<file path="src/rtl/priority_encoder_7seg_scan.sv">
// Debounced priority encoder driving a two-digit multiplexed 7-segment display.
// Slot 0 shows the winning bit index; slot 1 shows the number of set bits.
module priority_encoder_7seg_scan #(
  parameter int WIDTH         = 8,
  parameter int STABLE_CYCLES = 4,
  parameter int REFRESH_DIV   = 1000
) (
  input  logic             clk,
  input  logic             rst,
  input  logic [WIDTH-1:0] data,
  input  logic             mode,
  input  logic             freeze,
  output logic [6:0]       segments,
  output logic             dp,
  output logic [1:0]       digit_en,
  output logic             changed
);

  typedef struct packed {
    logic       none;
    logic [3:0] index;
    logic [3:0] count;
  } cand_t;

  localparam cand_t      CAND_NONE = '{1'b1, 4'd0, 4'd0};
  localparam logic [7:0] STAB_MAX  = 8'(STABLE_CYCLES);
  localparam logic [15:0] SCAN_LAST = 16'(REFRESH_DIV - 1);

  function automatic logic [6:0] hex7(input logic [3:0] v);
    case (v)
      4'h0:    hex7 = 7'h3F;
      4'h1:    hex7 = 7'h06;
      4'h2:    hex7 = 7'h5B;
      4'h3:    hex7 = 7'h4F;
      4'h4:    hex7 = 7'h66;
      4'h5:    hex7 = 7'h6D;
      4'h6:    hex7 = 7'h7D;
      4'h7:    hex7 = 7'h07;
      4'h8:    hex7 = 7'h7F;
      4'h9:    hex7 = 7'h6F;
      4'hA:    hex7 = 7'h77;
      4'hB:    hex7 = 7'h7C;
      4'hC:    hex7 = 7'h39;
      4'hD:    hex7 = 7'h5E;
      4'hE:    hex7 = 7'h79;
      4'hF:    hex7 = 7'h71;
      default: hex7 = 7'h00;
    endcase
  endfunction

  logic [WIDTH-1:0] d_q;
  cand_t            cand_s;
  cand_t            cand_q;
  cand_t            shown;
  cand_t            shown_next_s;
  logic [7:0]       stab;
  logic [7:0]       stab_next_s;
  logic             load_s;
  logic [3:0]       hi_idx_s;
  logic [3:0]       lo_idx_s;
  logic [15:0]      scan_cnt_r;
  logic [15:0]      scan_next_s;
  logic             sel_r;
  logic             sel_next_s;
  logic [6:0]       seg_next_s;
  logic             dp_next_s;
  logic [1:0]       en_next_s;

  // Encode the registered request bits; last assignment in each scan direction wins.
  always_comb begin
    hi_idx_s = 4'd0;
    lo_idx_s = 4'd0;
    cand_s   = CAND_NONE;
    for (int i = 0; i < WIDTH; i++) begin
      hi_idx_s     = d_q[i] ? 4'(i) : hi_idx_s;
      cand_s.count = cand_s.count + {3'd0, d_q[i]};
    end
    for (int i = WIDTH - 1; i >= 0; i--) begin
      lo_idx_s = d_q[i] ? 4'(i) : lo_idx_s;
    end
    cand_s.none  = (d_q == '0);
    cand_s.index = mode ? lo_idx_s : hi_idx_s;
  end

  // Stability counter and display-update decision.
  always_comb begin
    if (cand_s != cand_q) begin
      stab_next_s = 8'd1;
    end else if (stab >= STAB_MAX) begin
      stab_next_s = STAB_MAX;
    end else begin
      stab_next_s = stab + 8'd1;
    end
    load_s       = !freeze && (stab_next_s == STAB_MAX) && (cand_s != shown);
    shown_next_s = load_s ? cand_s : shown;
  end

  // Encoder pipeline, stability filter and displayed value.
  always_ff @(posedge clk or posedge rst) begin
    if (rst) begin
      d_q     <= '0;
      cand_q  <= CAND_NONE;
      stab    <= 8'd0;
      shown   <= CAND_NONE;
      changed <= 1'b0;
    end else begin
      d_q     <= data;
      cand_q  <= cand_s;
      stab    <= stab_next_s;
      shown   <= shown_next_s;
      changed <= load_s;
    end
  end

  // Scan divider; the digit select flips on every wrap.
  always_comb begin
    if (scan_cnt_r == SCAN_LAST) begin
      scan_next_s = 16'd0;
      sel_next_s  = ~sel_r;
    end else begin
      scan_next_s = scan_cnt_r + 16'd1;
      sel_next_s  = sel_r;
    end
  end

  // Decode next-state values so the registered outputs carry no extra lag.
  always_comb begin
    if (sel_next_s == 1'b0) begin
      en_next_s  = 2'b01;
      seg_next_s = shown_next_s.none ? 7'h00 : hex7(shown_next_s.index);
      dp_next_s  = shown_next_s.none;
    end else begin
      en_next_s  = 2'b10;
      seg_next_s = hex7(shown_next_s.count);
      dp_next_s  = 1'b0;
    end
  end

  // Scan state and registered display drive.
  always_ff @(posedge clk or posedge rst) begin
    if (rst) begin
      scan_cnt_r <= 16'd0;
      sel_r      <= 1'b0;
      segments   <= 7'h00;
      dp         <= 1'b1;
      digit_en   <= 2'b01;
    end else begin
      scan_cnt_r <= scan_next_s;
      sel_r      <= sel_next_s;
      segments   <= seg_next_s;
      dp         <= dp_next_s;
      digit_en   <= en_next_s;
    end
  end

endmodule

</file>
<file path="config.mk">
export PLATFORM = ihp-sg13g2
export DESIGN_NAME = priority_encoder_7seg_scan
export DESIGN_NICKNAME = d
export VERILOG_FILES = /design/src/rtl/priority_encoder_7seg_scan.sv
export SDC_FILE = /design/constraint.sdc
export NUM_CORES = 1
export LEC_CHECK = 0
export ABC_AREA = 0
export BUFFER_PORTS_ARGS = -buffer_cell sg13g2_buf_2
export CORE_MARGIN = 20
export CORE_UTILIZATION = 50
export CTS_BUF_LIST = sg13g2_buf_4 sg13g2_buf_8
export CTS_CLUSTER_SIZE = 8
export DETAILED_ROUTE_END_ITERATION = 8
export GPL_ROUTABILITY_DRIVEN = 0
export PLACE_DENSITY = 0.77
export SYNTH_ARGS = -nofsm -noshare
export SYNTH_HDL_FRONTEND = slang
export SYNTH_SLANG_ARGS = --single-unit
</file>
<file path="constraint.sdc">
create_clock -name clk -period 2.05 [get_ports clk]
set_input_delay 0.1025 -clock clk [delete_from_list [all_inputs] [get_ports clk]]
set_output_delay 0.1025 -clock clk [all_outputs]
set_load 0.005 [all_outputs]
</file>
==> impl_metrics.json, run 1 <==
{
  "initial_utilization": 0.520,
  "placed_cells": 429,
  "antenna_found_initial": 0,
  "avgSynthCellArea_um2": 15.7,
  "dieArea_um2": 22300,
  "numPortBuffers": 22,
  "layout_min_cycle_time_ps": 2010,
  "cts_root_buffer": "buf_4",
  "htree_levels": 3,
  "nFillCells": 597,
  "synth_nets": 394,
  "grt_pass1_vias": 2844,
  "die_h_um": 149,
  "cp_data_required_time_ps": 2170,
  "worstHoldPathType": "primary input to async pin",
  "dpl.hpwl_um": 7960,
  "grtUsageTotal": 0.0670,
  "grt_setup_unrepaired": "true",
  "fp.dieW_um": 149,
  "drt_iter0_markers": 223,
  "power_density_nw_per_um2": 332,
  "cts_buffers": 9,
  "end_kind": "register",
  "drt-total-wl_um": 10500,
  "overflow": 0,
  "synth_cells": 382,
  "nWellTaps": 0,
  "viasPerCell": 6.27,
  "final_util": 0.592,
  "setup_ws_ps": 43.4,
  "hold_viol": 0,
  "syn-cell-area_um2": 5990,
  "cts.sinks": 55,
  "fin_nets": 476,
  "vdd_drop_max_v": 0.00329,
  "fin_crit_sh": 0.979,
  "relSlewSlack": 0.887,
  "wl_metal2_um": 5560,
  "max_freq_mhz": 498,
  "arrival_ps": 2120,
  "ys.flop_type": "dfrbpq_1",
  "path_class": "register to register",
  "synth-seq-area-share": 0.450,
  "status": "complete, no violations",
  "instances_no_fill": 463,
  "antenna_left": 0,
  "placed_cell_area_um2": 6350,
  "grt_max_degree": 9,
  "drc": 0,
  "io_pins": 23,
  "clock_path_buffers": 2,
  "drive_gt1_frac": 0.119,
  "ys_warn_count": 1,
  "tns_ps": 0,
  "p_leak_nw": 333,
  "worstPathMaxFanout": 6,
  "synth.distinct_cells": 31,
  "n_antenna_cell": 0,
  "grt_pass1_wl_um": 17200,
  "dr_wl_metal3_um": 4610,
  "clock_skew_ps": 8.12,
  "tightest_slew_ps": 283,
  "fp.coreArea_um2": 11500,
  "pre_cts_ws_ps": -111,
  "num_rows": 28,
  "cts_tree": "done",
  "routedWlPerCell_um": 22.7,
  "clock_latency_ps": 240,
  "setup_violations": 0,
  "ys_ff_latch": 55,
  "design_area_um2": 6830,
  "slew_violations": 0,
  "crit_path_start_kind": "register",
  "area.growth.synth_to_final_pct": 14.0,
  "vias": 2904,
  "cts.clk_slew.worst_paths_ps": 50,
  "dr.pass1.iters": 4,
  "drv_cap": 0,
  "routed-wl-metal4_um": 360,
  "drv_fanout": 0
}
## stage by stage
step	hold WS, ps	power [W]
after floorplan	135	0.00175
after global placement	194	0.00184
after detailed placement	194	0.00185
after CTS	180	0.00225
after global routing	184	0.00236
final	183	0.00227
## what timing repair did
item,in CTS,in global routing
hold buffers,8,0
gates cloned,0,0
setup endpoints to repair,17,18
endpoints found under the hold margin,8,0
setup buffers,1,15
pin swaps,2,14
resized for setup,5,15
## registers in the layout, indices dropped and copies added (netlist names)
signal,cells
changed,1
dp,1
stab,3
d_q,8
shown,9
cand_q,8
segments,7
digit_en,2
scan_cnt_r,16
## layout make-up
| cell class | instances | area (um2) | area share |
|---|---|---|---|
| Multi-Input combinational cell | 279 | 3010 | 0.441 |
| Sequential cell | 55 | 2700 | 0.396 |
| Timing Repair Buffer | 91 | 824 | 0.121 |
| Inverter | 28 | 152 | 0.0223 |
| Clock buffer | 9 | 131 | 0.0191 |
| Clock inverter | 1 | 5.44 | 0.000797 |
## worst max-delay path: stages, from the launching register on
cell,delay (ps)
dfrbpq_2,200
xnor2_1,130
xnor2_1,190
xor2_1,220
a21oi_1,120
nor4_2,230
xnor2_1,180
buf_2,150
xnor2_1,120
a21oi_1,100
a21o_1,140
mux2_1,120
## cell usage after synthesis, types with 10 or more instances
| cell type | count | share of area |
|---|---|---|
| dfrbpq_1 | 55 | 0.45 |
| o21ai_1 | 49 | 0.074 |
| nor2_1 | 33 | 0.040 |
| inv_1 | 28 | 0.025 |
| nand2_1 | 27 | 0.033 |
| xnor2_1 | 25 | 0.061 |
| a21oi_1 | 23 | 0.035 |
| buf_1 | 15 | 0.018 |
| xor2_1 | 15 | 0.036 |
| mux2_1 | 14 | 0.042 |
| nand3_1 | 14 | 0.021 |
| nor3_1 | 13 | 0.020 |
| a21o_1 | 10 | 0.021 |
## path summary, 6_finish.rpt
path	from	to	slack (ps)	cells past startpoint
setup / recovery	d_q[6]$_DFF_PP0_	segments[1]$_DFF_PP0_	40	11
hold / removal	rst	scan_cnt_r[1]$_DFF_PP0_	180	2
setup reg to reg	d_q[6]$_DFF_PP0_	segments[1]$_DFF_PP0_	40	11
hold reg to reg	scan_cnt_r[15]$_DFF_PP0_	scan_cnt_r[15]$_DFF_PP0_	290	1
max in group asynchronous	rst	segments[0]$_DFF_PP0_	1330	4
min in group clk	freeze	changed$_DFF_PP0_	210	6
## report_power, final
| group | internal, W | switching [W] |
|---|---|---|
| Clock | 0.000164 | 0.000228 |
| Sequential | 0.00148 | 0.0000231 |
| Combinational | 0.000162 | 0.000212 |
## kinds of logic (layout without fill, tap and decap cells)
| family | Yosys count | in the layout | share of synthesized area |
|---|---|---|---|
| AOI/OAI and AO/OA | 89 | 89 | 0.145 |
| muxes | 16 | 16 | 0.0551 |
| and+or+nand+nor | 134 | 134 | 0.199 |
| xor gates and xnor gates | 40 | 40 | 0.0969 |
| buffers and inverters | 48 | 129 | 0.0539 |
| DFF | 55 | 55 | 0.450 |
## cells in the final DEF, fill, tap and decap left out, types with 3 or more instances in the layout
master and instances:
dfrbpq_1 50, buf_1 50, o21ai_1 49, nor2_1 33, inv_1 29, buf_2 29, nand2_1 27, xnor2_1 25
a21oi_1 22, xor2_1 15, nand3_1 14, mux2_1 14, nor3_1 12, buf_4 12, a21o_1 10, and2_1 9
nand4_1 8, dlygate4sd3_1 8, and3_1 6, nor2b_1 5, dfrbpq_2 5, or2_1 4, a221oi_1 3, a22oi_1 3
nor4_2 3
## layer usage
layer	track usage	part of all wire
Metal4	0.00210	0.034
Metal5	0	0
Metal2	0.171	0.53
Metal3	0.104	0.44
Note: power is estimated with default switching activity, not from simulation.
==> run 2, diff against run 1 <==
--- a/config.mk
+++ b/config.mk
@@ -13,6 +13,7 @@
 export CTS_CLUSTER_SIZE = 8
 export DETAILED_ROUTE_END_ITERATION = 8
 export GPL_ROUTABILITY_DRIVEN = 0
+export MAX_ROUTING_LAYER = Metal4
 export PLACE_DENSITY = 0.77
 export SYNTH_ARGS = -nofsm -noshare
 export SYNTH_HDL_FRONTEND = slang
==> run 2 against run 1 <==
  * The run now ends with negative setup slack unresolved
  * Sequential share of layout area shrank 0.094 points
  * Die area unchanged
  * Worst hold slack lost 0.79 ps
  * Combinational power grew 1%
  * Non-clock buffer count increased by 2
==> impl_metrics.json, run 2 (synthesis results as in run 1) <==
{
  "relSlewSlack": 0.890,
  "max_stage_delay_ps": 230,
  "reg2reg_slack_ps": -50,
  "power_density_nw_per_um2": 332,
  "drive_gt1_frac": 0.120,
  "cp_data_required_time_ps": 2170,
  "htree_levels": 3,
  "max_freq_mhz": 477,
  "worstPathMaxFanout": 6,
  "switchingPower_w": 0.000465,
  "antenna_found_initial": 0,
  "layout_common_cells": "buf_1 (51), dfrbpq_1 (50), o21ai_1 (49)",
  "cts.clk_slew.worst_paths_ps": 50,
  "crit_start": "d_q[1]$_DFF_PP0_",
  "largest_reg_flops": 16,
  "routedWlPerCell_um": 22.9,
  "io_pins": 23,
  "power_w": 0.00227,
  "cts_root_buffer": "buf_4",
  "vias": 2894,
  "internal_power_w": 0.00180,
  "slowest_stage": "nor4_2",
  "drt_iter0_markers": 200,
  "top_regs": "scan_cnt_r x16, shown x9",
  "crit_path_start_kind": "register",
  "vdd_drop_max_v": 0.00333,
  "worstHoldPathType": "primary input to async pin",
  "drt-total-wl_um": 10700,
  "path_class": "register to register",
  "grtUsageTotal": 0.0934,
  "viasPerCell": 6.22,
  "fin_crit_sh": 1.02,
  "swShare": 0.205,
  "cts.sinks": 55,
  "fp.dieW_um": 149,
  "tightest_slew_ps": 276,
  "area.growth.synth_to_final_pct": 14.2,
  "clock_path_buffers": 2,
  "antenna_left": 0,
  "cts_tree": "done",
  "regMostFlops": "scan_cnt_r",
  "grt_pass1_vias": 2845,
  "nFillCells": 602,
  "timing.critical_path.cells": "buf_1 -> xor2_1 -> buf_2 -> xor2_1 -> a21oi_1 -> nor4_2 -> xnor2_1 -> buf_2 -> xnor2_1 -> a21oi_1 -> a21o_1 -> mux2_1",
  "layout_min_cycle_time_ps": 2100,
  "nWellTaps": 0,
  "setup_violations": 11,
  "p_leak_nw": 331,
  "n_antenna_cell": 0,
  "seqPwrFrac": 0.661,
  "clock_skew_ps": 6.97,
  "dpl.hpwl_um": 7960,
  "drv_cap": 0,
  "cts_buffers": 9,
  "initial_utilization": 0.520,
  "fin_nets": 478,
  "clockPowerShare": 0.173,
  "overflow": 0,
  "drv_fanout": 0,
  "slew_violations": 0,
  "numPortBuffers": 22,
  "mostFrequentLayoutCell": "buf_1",
  "ff2ff_path_depth": 12,
  "p_comb_frac": 0.166,
  "grt_setup_unrepaired": "true",
  "endpoint": "segments[1]$_DFF_PP0_",
  "hold_viol": 0,
  "grt_pass1_wl_um": 17300,
  "die_h_um": 149,
  "r2r-start": "d_q[1]$_DFF_PP0_",
  "drc": 0,
  "multi_input_area_um2": 3010,
  "grt_max_degree": 9,
  "clock_latency_ps": 240,
  "regArea_um2": 2700,
  "status": "finished with violations",
  "setup_ws_ps": -48.2,
  "violations": "negative setup slack",
  "fp.coreArea_um2": 11500,
  "dieArea_um2": 22300,
  "arrival_ps": 2220,
  "pre_cts_ws_ps": -111,
  "num_rows": 28,
  "dr.pass1.iters": 4,
  "r2r-end": "segments[1]$_DFF_PP0_",
  "end_kind": "register"
}
==> run 2: final cells by class <==
class                           count  share of cell area
Multi-Input combinational cell    279               0.440
Timing Repair Buffer               93               0.123
Clock inverter                      1            0.000795
Clock buffer                        9              0.0191
Inverter                           28              0.0223
Sequential cell                    55               0.395
==> run 2: power by group through the flow <==
stage	logic, W	clock network [W]	registers (W)
floorplan	0.000244	0	0.00151
global placement	0.000325	0	0.00152
detailed placement	0.000331	0	0.00152
CTS	0.000348	0.000409	0.00150
global route	0.000411	0.000445	0.00150
finish	0.000378	0.000392	0.00150
==> run 2: critical path: cells and delay by family, from the launching register on <==
kind	cells	cell delay (ps)
flip-flops	1	220
multiplexers	1	120
AND/OR/NAND/NOR	1	230
XOR/XNOR	4	660
AO/OA/AOI/OAI	3	370
buffers and inverters	3	380
==> run 2: worst min path at each step <==
stage / cells past startpoint / end
after floorplan: 0 / d_q[0]$_DFF_PP0_
after global routing: 2 / scan_cnt_r[1]$_DFF_PP0_
final: 2 / scan_cnt_r[1]$_DFF_PP0_
after detailed placement: 1 / d_q[6]$_DFF_PP0_
after CTS: 2 / scan_cnt_r[1]$_DFF_PP0_
after global placement: 1 / d_q[1]$_DFF_PP0_
==> run 2: repair_timing <==
item,CTS,global route
endpoints found under the setup margin,17,18
setup buffers,1,17
resized for setup,5,15
pin swaps,2,14
hold endpoints to repair,8,0
hold buffers,8,0
==> run 2: metrics by stage <==
stage,hold slack (ps),setup TNS [ps],std cells,util,instance area [um2]
finish,182,-153,465,0.594,6850
global route,184,-1950,465,0.594,6850
CTS,180,0,448,0.578,6660
detailed placement,194,-815,429,0.551,6350
global placement,194,-380,429,0.551,6350
floorplan,135,0,382,-,5990
==> run 2: metal layers <==
metal | wire length (um) | up-vias | GRT usage
Metal1 | - | 1526 | -
Metal2 | 5780 | 1300 | 0.172
Metal5 | 0 | - | -
Metal3 | 4570 | 68 | 0.103
Metal4 | 307 | 0 | 0.00210
==> run 3, diff against run 2 <==
--- a/config.mk
+++ b/config.mk
@@ -14,7 +14,7 @@
 export DETAILED_ROUTE_END_ITERATION = 8
 export GPL_ROUTABILITY_DRIVEN = 0
 export MAX_ROUTING_LAYER = Metal4
-export PLACE_DENSITY = 0.77
+export PLACE_DENSITY = 0.72
 export SYNTH_ARGS = -nofsm -noshare
 export SYNTH_HDL_FRONTEND = slang
 export SYNTH_SLANG_ARGS = --single-unit
==> run 3 against run 2 <==
  * The flow still finishes with violations (negative setup slack)
  * Maximum frequency up 2.3%
  * Clock-buffer cell count unchanged
  * Highest routed layer unchanged
  * Global-route usage down 0.32 points
  * Clock skew up 1.8 ps
  * Sequential share of layout area down 0.71 points
  * Critical path type unchanged
  * Largest cell class unchanged
==> impl_metrics.json, run 3 (synthesis results as in run 1) <==
{
  "antenna_left": 0,
  "n_antenna_cell": 0,
  "worstPathMaxFanout": 7,
  "viasPerCell": 6.16,
  "setup_violations": 2,
  "dieArea_um2": 22300,
  "arrival_ps": 2170,
  "drv_fanout": 0,
  "largest_reg_flops": 16,
  "max_freq_mhz": 487,
  "holdPathStages": 5,
  "path_class": "register to register",
  "layout_common_cells": "buf_1 (67), dfrbpq_1 (51), o21ai_1 (49)",
  "grt_setup_unrepaired": "true",
  "power_density_nw_per_um2": 325,
  "ff2ff_path_depth": 12,
  "numPortBuffers": 22,
  "grt_pass1_vias": 2825,
  "crit_path_start_kind": "register",
  "grt_pass1_wl_um": 16700,
  "status": "finished with violations",
  "cts_buffers": 9,
  "grtUsageTotal": 0.0901,
  "clock_skew_ps": 8.75,
  "die_h_um": 149,
  "drive_gt1_frac": 0.117,
  "layout_min_cycle_time_ps": 2050,
  "vias": 2950,
  "routedWlPerCell_um": 22.5,
  "fin_crit_sh": 1.00,
  "num_rows": 28,
  "timing.critical_path.cells": "xor2_1 -> buf_1 -> xor2_1 -> buf_1 -> nor3_1 -> nor4_2 -> xnor2_1 -> buf_1 -> xor2_1 -> a21oi_2 -> buf_4 -> mux2_1",
  "grt_max_degree": 9,
  "tns_ps": -2.40,
  "io_pins": 23,
  "slowest_stage": "dfrbpq_2",
  "tightest_slew_ps": 282,
  "antenna_found_initial": 0,
  "fp.dieW_um": 149,
  "hold_viol": 0,
  "mostFrequentLayoutCell": "buf_1",
  "r2r-end": "shown[1]$_DFF_PP0_",
  "vdd_drop_max_v": 0.00495,
  "crit_buf_inv": 4,
  "drc": 0,
  "endpoint": "shown[1]$_DFF_PP0_",
  "fin_nets": 492,
  "fp.coreArea_um2": 11500,
  "htree_levels": 3,
  "drv_cap": 0,
  "area.growth.synth_to_final_pct": 16.2,
  "overflow": 0,
  "dpl.hpwl_um": 7840,
  "r2r-start": "d_q[0]$_DFF_PP0_",
  "setup_ws_ps": -1.59,
  "cts.sinks": 55,
  "cp_data_required_time_ps": 2170,
  "nWellTaps": 0,
  "max_stage_delay_ps": 240,
  "worstHoldPathType": "primary input to register",
  "initial_utilization": 0.520,
  "drt-total-wl_um": 10800,
  "crit_start": "d_q[0]$_DFF_PP0_",
  "reg2reg_slack_ps": -2,
  "p_leak_nw": 323,
  "end_kind": "register",
  "cts.clk_slew.worst_paths_ps": 50,
  "cp.depth": 12,
  "cts_root_buffer": "buf_4",
  "slew_violations": 0,
  "cts_tree": "done",
  "clock_path_buffers": 2,
  "regMostFlops": "scan_cnt_r",
  "clock_latency_ps": 240,
  "drt_iter0_markers": 248,
  "holdWs_ps": 203,
  "path_delay_family": "XOR/XNOR gates",
  "relSlewSlack": 0.887,
  "top_regs": "scan_cnt_r x16, shown x9",
  "violations": "negative setup slack",
  "dr.pass1.iters": 4,
  "power_w": 0.00226
}
run 3: final cells by class:
class | instances | area, um2
Multi-Input combinational cell | 279 | 3020
Timing Repair Buffer | 107 | 953
Inverter | 28 | 152
Fill cell | 605 | 4570
Clock inverter | 1 | 5.44
Sequential cell | 55 | 2700
Clock buffer | 9 | 131
run 3: worst min-delay path by stage:
stage	startpoint	end	slack, ps
after floorplan	data[0]	d_q[0]$_DFF_PP0_	130
after global placement	data[2]	d_q[2]$_DFF_PP0_	190
after detailed placement	data[3]	d_q[3]$_DFF_PP0_	190
after CTS	freeze	changed$_DFF_PP0_	190
after global routing	freeze	changed$_DFF_PP0_	190
final	freeze	changed$_DFF_PP0_	200
run 3: power breakdown:
group	switching, W	internal [W]
sequential	0.0000213	0.00148
clock	0.000217	0.000163
combinational	0.000216	0.000168
total	0.000455	0.00181
run 3: routing by layer:
metal   global-route usage  wire length, um
Metal5                   -                0
Metal4                   0              551
Metal3              0.0975             4600
Metal2               0.171             5620
run 3: through the flow:
| stage | setup WS (ps) | utilization | cells | instance area [um2] |
|---|---|---|---|---|
| floorplan | 134 | - | 382 | 5990 |
| global placement | -131 | 0.555 | 434 | 6400 |
| detailed placement | -135 | 0.555 | 434 | 6400 |
| CTS | 25.7 | 0.582 | 455 | 6710 |
| global route | -134 | 0.604 | 479 | 6970 |
| finish | -1.59 | 0.604 | 479 | 6970 |
run 3: worst register-to-register path, delay by kind of cell (launching register included):
| kind | cells | stage delay [ps] |
|---|---|---|
| mux | 1 | 170 |
| buf+inv | 4 | 520 |
| simple gates | 2 | 250 |
| compound gates | 1 | 120 |
| xor+xnor | 4 | 660 |
| flops | 1 | 240 |
run 3: timing repair:
action | in CTS | in global routing
gates cloned | 0 | 0
pin swaps | 2 | 16
setup endpoints to repair | 16 | 18
hold endpoints to repair | 8 | 0
hold buffers | 8 | 0
setup buffers | 3 | 24
gates resized for setup | 3 | 19
